**config.mk**
```make
export PLATFORM = ihp-sg13g2
export DESIGN_NAME = sum_group_accumulator
export DESIGN_NICKNAME = d
export VERILOG_FILES = /design/src/rtl/flow_control_pkg.sv /design/src/rtl/sum_group_accumulator.sv
export SDC_FILE = /design/constraint.sdc
export NUM_CORES = 1
export LEC_CHECK = 0
export BUFFER_PORTS_ARGS = -buffer_cell sg13g2_buf_4
export CELL_PAD_IN_SITES_DETAIL_PLACEMENT = 1
export CELL_PAD_IN_SITES_GLOBAL_PLACEMENT = 1
export CORE_MARGIN = 22
export CORE_UTILIZATION = 39
export DETAILED_ROUTE_END_ITERATION = 6
export PLACE_DENSITY = 0.83
export RECOVER_POWER = 100
export SETUP_SLACK_MARGIN = 0.15
export SLEW_MARGIN = 30
export SYNTH_ARGS = -nofsm -noshare
export SYNTH_HDL_FRONTEND = slang
export SYNTH_SLANG_ARGS = --single-unit
export TNS_END_PERCENT = 30
```
**constraint.sdc**
```tcl
create_clock -name clk -period 1.1 [get_ports clk]
set_clock_uncertainty 0.1 [all_clocks]
set_input_delay 0.055 -clock clk [delete_from_list [all_inputs] [get_ports clk]]
set_output_delay 0.055 -clock clk [all_outputs]
set_load 0.05 [all_outputs]
```
**src/rtl/flow_control_pkg.sv**
```systemverilog
`default_nettype none
// ============================================================================
// Module      : flow_control_pkg
// Description : Shared sizing helpers for the sum/total valid-ready stages.
// Revision    : 1.0 - initial release
// ============================================================================
package flow_control_pkg;

    // Width that holds group_size maximum (width+1)-bit sums without overflow.
    function automatic int total_width(input int width, input int group_size);
        return width + 1 + $clog2(group_size);
    endfunction

endpackage
`default_nettype wire

```
**src/rtl/sum_group_accumulator.sv**
```systemverilog
`default_nettype none
// ============================================================================
// Module      : sum_group_accumulator
// Description : Adds every GROUP_SIZE accepted sums into one registered total.
// Revision    : 1.0 - initial release
// ============================================================================
module sum_group_accumulator
    import flow_control_pkg::*;
#(
    parameter int WIDTH      = 4,
    parameter int GROUP_SIZE = 4
) (
    input  logic                                       clk,
    input  logic                                       rst,
    input  logic                                       sum_vld,
    output logic                                       sum_rdy,
    input  logic [WIDTH:0]                             sum_data,
    output logic                                       total_vld,
    input  logic                                       total_rdy,
    output logic [total_width(WIDTH, GROUP_SIZE)-1:0]  total_data
);

    localparam int            TW   = total_width(WIDTH, GROUP_SIZE);
    localparam int            CW   = $clog2(GROUP_SIZE);
    localparam logic [CW-1:0] LAST = CW'(GROUP_SIZE - 1);

    logic [TW-1:0] acc_q, acc_d;
    logic [CW-1:0] count_q, count_d;
    logic          total_vld_q, total_vld_d;
    logic [TW-1:0] total_data_q, total_data_d;

    logic          sum_fire;
    logic          last_item;
    logic [TW-1:0] acc_sum;

    // A slot opens whenever the output register is empty or draining this cycle.
    assign sum_rdy   = ~total_vld_q | total_rdy;
    assign sum_fire  = sum_vld & sum_rdy;
    assign last_item = (count_q == LAST);
    assign acc_sum   = acc_q + TW'(sum_data);

    always_comb begin
        acc_d        = acc_q;
        count_d      = count_q;
        total_vld_d  = total_vld_q;
        total_data_d = total_data_q;

        if (sum_fire) begin
            if (last_item) begin
                acc_d   = '0;
                count_d = '0;
            end else begin
                acc_d   = acc_sum;
                count_d = count_q + CW'(1);
            end
        end

        // Loading a new total takes priority so a drain+load cycle has no bubble.
        if (sum_fire && last_item) begin
            total_vld_d  = 1'b1;
            total_data_d = acc_sum;
        end else if (total_vld_q && total_rdy) begin
            total_vld_d  = 1'b0;
        end
    end

    always_ff @(posedge clk or posedge rst) begin
        if (rst) begin
            acc_q   <= '0;
            count_q <= '0;
        end else begin
            acc_q   <= acc_d;
            count_q <= count_d;
        end
    end

    always_ff @(posedge clk or posedge rst) begin
        if (rst) begin
            total_vld_q  <= 1'b0;
            total_data_q <= '0;
        end else begin
            total_vld_q  <= total_vld_d;
            total_data_q <= total_data_d;
        end
    end

    assign total_vld  = total_vld_q;
    assign total_data = total_data_q;

endmodule
`default_nettype wire

```
**Yosys cells after proc, flatten, opt, wreduce, memory -nomap -nowiden**

Cells that the tools add are included.

- Add/subtract/negate cells: 2
- Multiplexer cells: 4
- Eq/ne operators: 1
- Reductions and logical operators: 3
- Bitwise operators: 3

Operators with widths:

| operator | number |
|---|---|
| adder 7 x 5 -> 7 bit | 1 |
| two-way mux 7 bit | 1 |
| adder 2 x 1 -> 2 bit (second input constant) | 1 |
| equality test 2 bit (second input constant) | 1 |
| logical AND 1 bit | 2 |
| two-way mux 1 bit | 2 |
| two-way mux 2 bit | 1 |
| nonzero test 2 bit | 1 |
| AND 1 bit | 1 |
| NOT 1 bit | 1 |
| bitwise OR 1 bit | 1 |

- Output and inout port bits: 9
- Word-level logic and storage cells: 17
- Register bits: 17
- Input port bits: 9

**Longest topological paths before layout**

Gate-level depths: netlist of the first run.

- Depth after elaboration: 5
- Gate-level depth with buffers: 8
- Depth with buffers taken out: 6

**Least setup slack after synthesis of the first run**

No wires, ideal clock.

- Kind: reg-to-reg
- From: register total_vld_q (netlist: total_vld)
- To: register total_data_q[2] (netlist: total_data[2])
- Buffers on the path: 3
- Setup slack: -0.429 ns
- Setup time: 0.127 ns
- Cell stages (with the launch flop): 9
- Period minus slack after synthesis: 1.529 ns
- Data arrival time: 1.302 ns
- Cell sequence: dfrbpq_1 -> nand2b_1 -> and2_1 -> buf_2 -> nand2_1 -> buf_2 -> buf_2 -> nand2_1 -> o21ai_1

- Longest elaborated chain between the ends: 4

RTL lines:

| element | line | RTL |
|---|---|---|
| from (decl) | sum_group_accumulator.sv:29 | `logic total_vld_q, total_vld_d;` |
| from (signal assigned) | sum_group_accumulator.sv:82 | `total_vld_q <= total_vld_d;` |
| NOT 1 bit | sum_group_accumulator.sv:37 | `assign sum_rdy = ~total_vld_q \| total_rdy;` |
| bitwise OR 1 bit | sum_group_accumulator.sv:37 |  |
| net sum_rdy | sum_group_accumulator.sv:16 | `output logic sum_rdy,` |
| AND 1 bit | sum_group_accumulator.sv:38 | `assign sum_fire = sum_vld & sum_rdy;` |
| logical AND 1 bit | sum_group_accumulator.sv:59 | `if (sum_fire && last_item) begin` |
| to (signal assigned) | sum_group_accumulator.sv:83 | `total_data_q <= total_data_d;` |
| to (decl) | sum_group_accumulator.sv:30 | `logic [TW-1:0] total_data_q, total_data_d;` |

The timed path passes the listed nets, and every way through them passes these cells.
A chain may end at the register's enable or synchronous reset.

**Worst setup path after layout of the first run**

- From: register acc_q[2]
- To: register total_data_q[6] (netlist: total_data[6])

- Longest elaborated chain between the ends: 1

RTL lines:

| element | line | RTL |
|---|---|---|
| from (decl) | sum_group_accumulator.sv:27 | `logic [TW-1:0] acc_q, acc_d;` |
| from (signal assigned) | sum_group_accumulator.sv:69 | `acc_q <= '0;` |
| from (signal assigned) | sum_group_accumulator.sv:72 | `acc_q <= acc_d;` |
| adder 7 x 5 -> 7 bit | sum_group_accumulator.sv:40 | `assign acc_sum = acc_q + TW'(sum_data);` |

No other way between the ends.

==> run_results.csv, run 1 <==
group,metric,value,unit
run_status,status,"finished, violations left",
run_status,violations,"setup timing",
power,p_int,0.00189,W
power,p_switching,0.00111,W
synth,seq_area_frac_synth,45.0,%
timing,fin_crit,1260,ps
synth,synth_top_area_share,45.0,%
die,num_rows,18,
clock_tree,clock-sinks,17,
setup_path,cp.arrival,1230,ps
timing,finalHoldViolations,0,
power,cellLeakagePower,136,nW
placed_design,post-dp-hpwl,3390,µm
die,die_y,113,µm
drt,drtAntennaViolNets,0,
setup_path,cpPeakStageDelay,210,ps
clock_tree,clockRootBuffer,"buf_2",
grt,grt_usage,4.91,%
timing,finalCritPeriodShare,114,%
setup_path,crit_slowest_cell,"dfrbpq_2",
synth,synthTopCellsByArea,"dfrbpq_1 (45%), o21ai_1 (7.4%), xnor2_1 (7.1%)",
power,p_comb_share,45.0,%
placed_design,port_buffers,17,
clock_tree,cts_tree,"done",
timing,slew_headroom,89.4,%
synth,netlist_area,0.00185,mm²
timing,tightest_slew,265,ps
timing,setup_ws,-159,ps
layout,fin_util,50.2,%
timing,max_freq,794,MHz
layout,diodes,0,
placed_design,place_inst,163,
clock_tree,cts_buffer_depth,2,
grt,antenna_found_initial,0,
layout,n_fill_cell,350,
synth,synth_top_area_cell,"dfrbpq_1",
drt,wl,4340,µm
die,fp.coreArea,0.00467,mm²
die,tap_cells,0,
synth,yosysWarningCount,1,
layout,fin_cells,176,
flow_run,cap_violations,0,
drt,wl_per_cell,24.6,µm
drt,vias,1090,
timing,setup_viol,10,
setup_path,crit_chain,"or2_1 > a21o_1 > o21ai_1 > a221oi_1 > buf_2 > mux2_1 > nand2b_1",
grt,overflow,0,
grt,grt_pass1_wl,6570,µm
placed_design,routabilityCongestion,0.504,
setup_path,crit_type,"reg -> reg",
clock_tree,h-tree-depth,2,
setup_path,start_kind,"flip-flop",
synth,syn_inst,122,
power,p_per_area,1280,mW/mm²
power,pwr-share-seq,46.4,%
power,pwr-share-clk,8.6,%
grt,grt_max_degree,9,
die,boundaryPins,18,
synth,syn_avg_cell_area,15.2,µm²
timing,drv_fanout,0,
power,swShare,37.0,%
synth,synth_seq_cells,17,
timing,slew_viol_final,0,
drt,first_iter_violations,47,
grt,grt_pass1_vias,1054,
drt,dr.pass1.iters,4,
die,initial_core_util,39.6,%
synth,syn_nets,131,
layout,area_delta_synth_final,26.9,%
clock_tree,clkTransAtPathRegs,70,ps
synth,synth.distinct_cells,24,
power,irDropWorstVdd,6630,µV
clock_tree,numCtsBuffers,5,
synth,synth_common_cells,"dfrbpq_1 (17), o21ai_1 (15), nand2_1 (13), nor2_1 (11)",
drt,vias_per_cell,6.19,
die,die-area,0.0127,mm²
setup_path,end_kind,"flip-flop",
setup_path,cp.required,1070,ps
drt,drc_errors,0,
clock_tree,insertion_delay,200,ps
die,fp.dieW,113,µm
layout,fin_nets,184,
synth,yosysMostFrequentCell,"dfrbpq_1",
layout,layout-drive-gt1-share,17.6,%
synth,ys_dominant_reg_cell,"dfrbpq_1",
timing,rsz0062_at_grt,"true",
min_path,hold_class,"in -> reg",
timing,fin_hold_ws,36.2,ps
setup_path,path_max_fanout,4,
placed_design,dpl_worst_slack,-185,ps
## power by group through the flow
stage | Sequential, W | Clock, W | Combinational (W)
detailed placement | 0.00141 | 0 | 0.00137
floorplan | 0.00161 | 0 | 0.000701
global placement | 0.00139 | 0 | 0.00131
finish | 0.00139 | 0.000258 | 0.00135
global route | 0.00142 | 0.000285 | 0.00147
CTS | 0.00140 | 0.000266 | 0.00141
## cell families after synthesis
group,count (synthesis),synth area share [%]
compound gates,31,17.6
xor+xnor,10,7.85
buf+inv,10,4.12
flops,17,45.0
mux,2,1.96
simple gates,52,23.5
## flip-flops by register name, summed over array words and instances, names as in the netlist
signal	flops
total_vld	1
total_data	7
count_q	2
acc_q	7
## cells in the final DEF, fill, tap and decap left out
cell type	count
buf_2	11
xor2_1	1
a21o_2	1
xnor2_1	9
dlygate4sd2_1	1
dfrbpq_2	3
nand2b_1	8
nor2b_1	3
buf_1	35
nor3_1	4
nand2_2	2
a21o_1	2
a21oi_1	4
nor2_2	1
nand2b_2	1
a22oi_1	5
a221oi_1	4
or2_1	2
nor4_1	1
nor3_2	1
o21ai_1	15
and3_2	1
buf_4	9
and2_2	1
inv_1	8
and2_1	4
nand2_1	11
dfrbpq_1	14
nor2_1	10
mux2_1	2
nand3_1	2
## area by class of cell
cell class | count | area [µm²] | share of cell area (%)
sequential | 17 | 838 | 35.7
inverter | 5 | 27.2 | 1.16
clock inverter | 3 | 16.3 | 0.696
timing repair buffer | 51 | 454 | 19.3
multi-input combinational | 95 | 965 | 41.1
clock buffer | 5 | 45.4 | 1.93
## worst paths after layout
path                                                   to                      start  cells past startpoint  slack [ps]
worst min register to register  total_data[3]$_DFFE_PP0P_  total_data[3]$_DFFE_PP0P_                      2         190
worst max register to register  total_data[6]$_DFFE_PP0P_       acc_q[2]$_DFFE_PP0P_                      7        -160
worst min-delay path                 acc_q[4]$_DFFE_PP0P_                    sum_vld                      4          40
max in group asynchronous          count_q[1]$_DFFE_PP0P_                        rst                      3         400
min in group asynchronous            acc_q[0]$_DFFE_PP0P_                        rst                      2         150
worst max-delay path            total_data[6]$_DFFE_PP0P_       acc_q[2]$_DFFE_PP0P_                      7        -160
## through the flow
stage / power (W) / cell area, µm² / setup TNS, ps
after floorplan: 0.00231 / 1890 / -2890
after global placement: 0.00270 / 2280 / -387
after detailed placement: 0.00278 / 2280 / -876
after CTS: 0.00308 / 2370 / -1060
after global routing: 0.00317 / 2350 / -2020
final: 0.00301 / 2350 / -1060
## routing by layer
layer,up-vias,GRT usage (%),wire length [µm]
Metal1,539,-,-
Metal2,531,13.1,2420
Metal3,20,7.30,1820
Metal4,0,0,92
Metal5,-,0,0
## repair_timing
action                                  in CTS  in global routing
resized for setup                            5                  5
endpoints found under the setup margin      14                 14
hold buffers                                 0                  0
hold endpoints to repair                     0                  0
pin swaps                                    8                  5
setup buffers                                2                  3
## critical path: cells and delay by family (launching register included)
| family | cells | cell delay (ps) |
|---|---|---|
| AO/OA/AOI/OAI | 3 | 340 |
| multiplexers | 1 | 160 |
| AND/OR/NAND/NOR | 2 | 200 |
| buffers and inverters | 1 | 130 |
| flip-flops | 1 | 210 |
(Power assumes the default switching activity.)
==> run 2, diff against run 1 <==
Settings changed: CORE_ASPECT_RATIO set to 0.9.
==> run 2 against run 1 <==
The flow still finishes with violations (setup timing); combinational power grew 4%; via count shrank 4.1%; worst hold slack gained 24 ps; sequential share of layout area shrank 0.91 points; cell count grew 0.57%; sequential cell count is the same; register-to-register slack lost 50 ps; global-route usage grew 0.22 points; non-clock buffer count grew 1.
==> run_results.csv, run 2 (same netlist as run 1, synthesis figures left out) <==
group,metric,value,unit
run_status,status,"finished, violations left",
run_status,violations,"setup timing",
setup_path,cp.required,1060,ps
power,finalPower,0.00313,W
timing,setup-tns-final,-1750,ps
setup_path,path_max_fanout,3,
layout,layout_common_cells,"buf_1 (29), buf_4 (16), o21ai_1 (15), dfrbpq_1 (15), nand2_1 (12)",
die,boundaryPins,18,
grt,antenna_found_initial,0,
timing,slew_headroom,90.7,%
clock_tree,cts_buffer_depth,2,
grt,grt_max_degree,9,
power,irDropWorstVdd,8810,µV
layout,layout-drive-gt1-share,21.5,%
clock_tree,cts_tree,"done",
setup_path,crit_chain,"a21o_2 > buf_4 > and2_1 > o21ai_1 > a221oi_1 > buf_2 > mux2_1 > nand2b_1",
timing,finalHoldViolations,0,
setup_path,crit_slowest_cell,"dfrbpq_2",
drt,wl,4510,µm
timing,slew_viol_final,0,
die,die-area,0.0127,mm²
setup_path,crit_type,"reg -> reg",
timing,rsz0062_at_grt,"true",
drt,dr.pass1.iters,4,
power,p_per_area,1300,mW/mm²
min_path,hold_class,"in -> reg",
layout,area_delta_synth_final,29.9,%
setup_path,critical-path-top-delay-family,"compound AO/OA/AOI/OAI gates",
flow_run,cap_violations,0,
placed_design,port_buffers,17,
die,num_rows,17,
placed_design,dpl_worst_slack,-202,ps
clock_tree,clkTransAtPathRegs,50,ps
placed_design,routabilityCongestion,0.514,
clock_tree,numCtsBuffers,5,
power,swShare,36.1,%
clock_tree,insertion_delay,190,ps
clock_tree,clockRootBuffer,"buf_4",
clock_tree,clock-sinks,17,
timing,fin_crit,1310,ps
grt,overflow,0,
power,p_int,0.00200,W
die,fp.dieW,117,µm
die,die_y,109,µm
layout,fin_util,51.6,%
timing,drv_fanout,0,
timing,max_freq,763,MHz
layout,layout_commonest_cell,"buf_1",
timing,tightest_slew,234,ps
timing,setup_ws,-210,ps
layout,fin_nets,185,
die,tap_cells,0,
drt,vias_per_cell,5.90,
power,pwr-share-seq,44.1,%
grt,grt_pass1_wl,7300,µm
drt,vias,1045,
drt,drtAntennaViolNets,0,
drt,wl_per_cell,25.5,µm
setup_path,path_buf_inv,2,
grt,grt_pass1_vias,1099,
grt,grt_usage,5.13,%
setup_path,cp.arrival,1270,ps
die,initial_core_util,39.7,%
timing,finalCritPeriodShare,119,%
power,p_comb_share,45.1,%
drt,first_iter_violations,64,
timing,setup_viol,10,
power,pwr-share-clk,10.8,%
setup_path,start_kind,"flip-flop",
clock_tree,h-tree-depth,2,
placed_design,post-dp-hpwl,3370,µm
power,p_switching,0.00113,W
power,cellLeakagePower,135,nW
drt,drc_errors,0,
setup_path,cpPeakStageDelay,200,ps
layout,diodes,0,
setup_path,end_kind,"flip-flop",
die,fp.coreArea,0.00466,mm²
-- run 2: cell types whose count changed in the layout (fill, tap and decap cells not counted), moves of 2 or more --
cell / previous run / this run
buf_4: 9 / 16
a21oi_2: 0 / 2
a21oi_1: 4 / 2
buf_1: 35 / 29
-- run 2: path summary, 6_finish.rpt --
kind / startpoint / to / slack, ps / cells past startpoint
setup reg to reg: acc_q[0]$_DFFE_PP0P_ / total_data[6]$_DFFE_PP0P_ / -210 / 8
min in group asynchronous: rst / acc_q[0]$_DFFE_PP0P_ / 290 / 2
setup / recovery: acc_q[0]$_DFFE_PP0P_ / total_data[6]$_DFFE_PP0P_ / -210 / 8
hold / removal: total_rdy / total_vld$_DFFE_PP0P_ / 60 / 4
max in group asynchronous: rst / total_data[6]$_DFFE_PP0P_ / 300 / 3
hold reg to reg: total_data[2]$_DFFE_PP0P_ / total_data[2]$_DFFE_PP0P_ / 180 / 2
-- run 2: final cells by class --
| class | instances | area (µm²) |
|---|---|---|
| clock buffers | 5 | 72.6 |
| clock inverters | 3 | 16.3 |
| fillers | 341 | 2260 |
| inverters | 5 | 27.2 |
| multi-input cells | 95 | 965 |
| flip-flops and latches | 17 | 836 |
| repair buffers | 52 | 484 |
-- run 2: through the flow --
stage / area (µm²) / cells / hold WS [ps]
2_1_floorplan: 1890 / 122 / 63.9
3_3_place_gp: 2290 / 163 / 174
3_5_place_dp: 2290 / 163 / 179
4_1_cts: 2450 / 177 / 74.9
5_1_grt: 2400 / 177 / 58.0
6_report: 2400 / 177 / 60.2
-- run 2: power groups by stage --
stage | clock, W | sequential [W] | combinational [W]
3_3_place_gp | 0 | 0.00138 | 0.00134
3_5_place_dp | 0 | 0.00139 | 0.00140
5_1_grt | 0.000372 | 0.00140 | 0.00156
2_1_floorplan | 0 | 0.00161 | 0.000701
4_1_cts | 0.000341 | 0.00138 | 0.00146
6_report | 0.000337 | 0.00138 | 0.00141
-- run 2: worst reg2reg max path: cells and delay by family (launching register included) --
family                 cells  stage delay (ps)
and+or+nand+nor            2              170
buffers and inverters      2              220
muxes                      1              160
AOI/OAI and AO/OA          3              340
DFF                        1              200
-- run 2: timing repair --
item,4_1_cts,5_1_grt
setup endpoints to repair,14,15
pin swaps,11,13
setup buffers,6,0
resized for setup,7,13
hold buffers,0,0
-- run 2: routing by layer --
| metal | vias up | share of wire (%) | wire [µm] | GRT usage [%] |
|---|---|---|---|---|
| Metal5 | - | 0 | 0 | 0 |
| Metal1 | 542 | - | - | - |
| Metal2 | 488 | 57 | 2550 | 13.9 |
| Metal4 | 0 | 2.2 | 97 | 0 |
| Metal3 | 15 | 41 | 1860 | 7.46 |
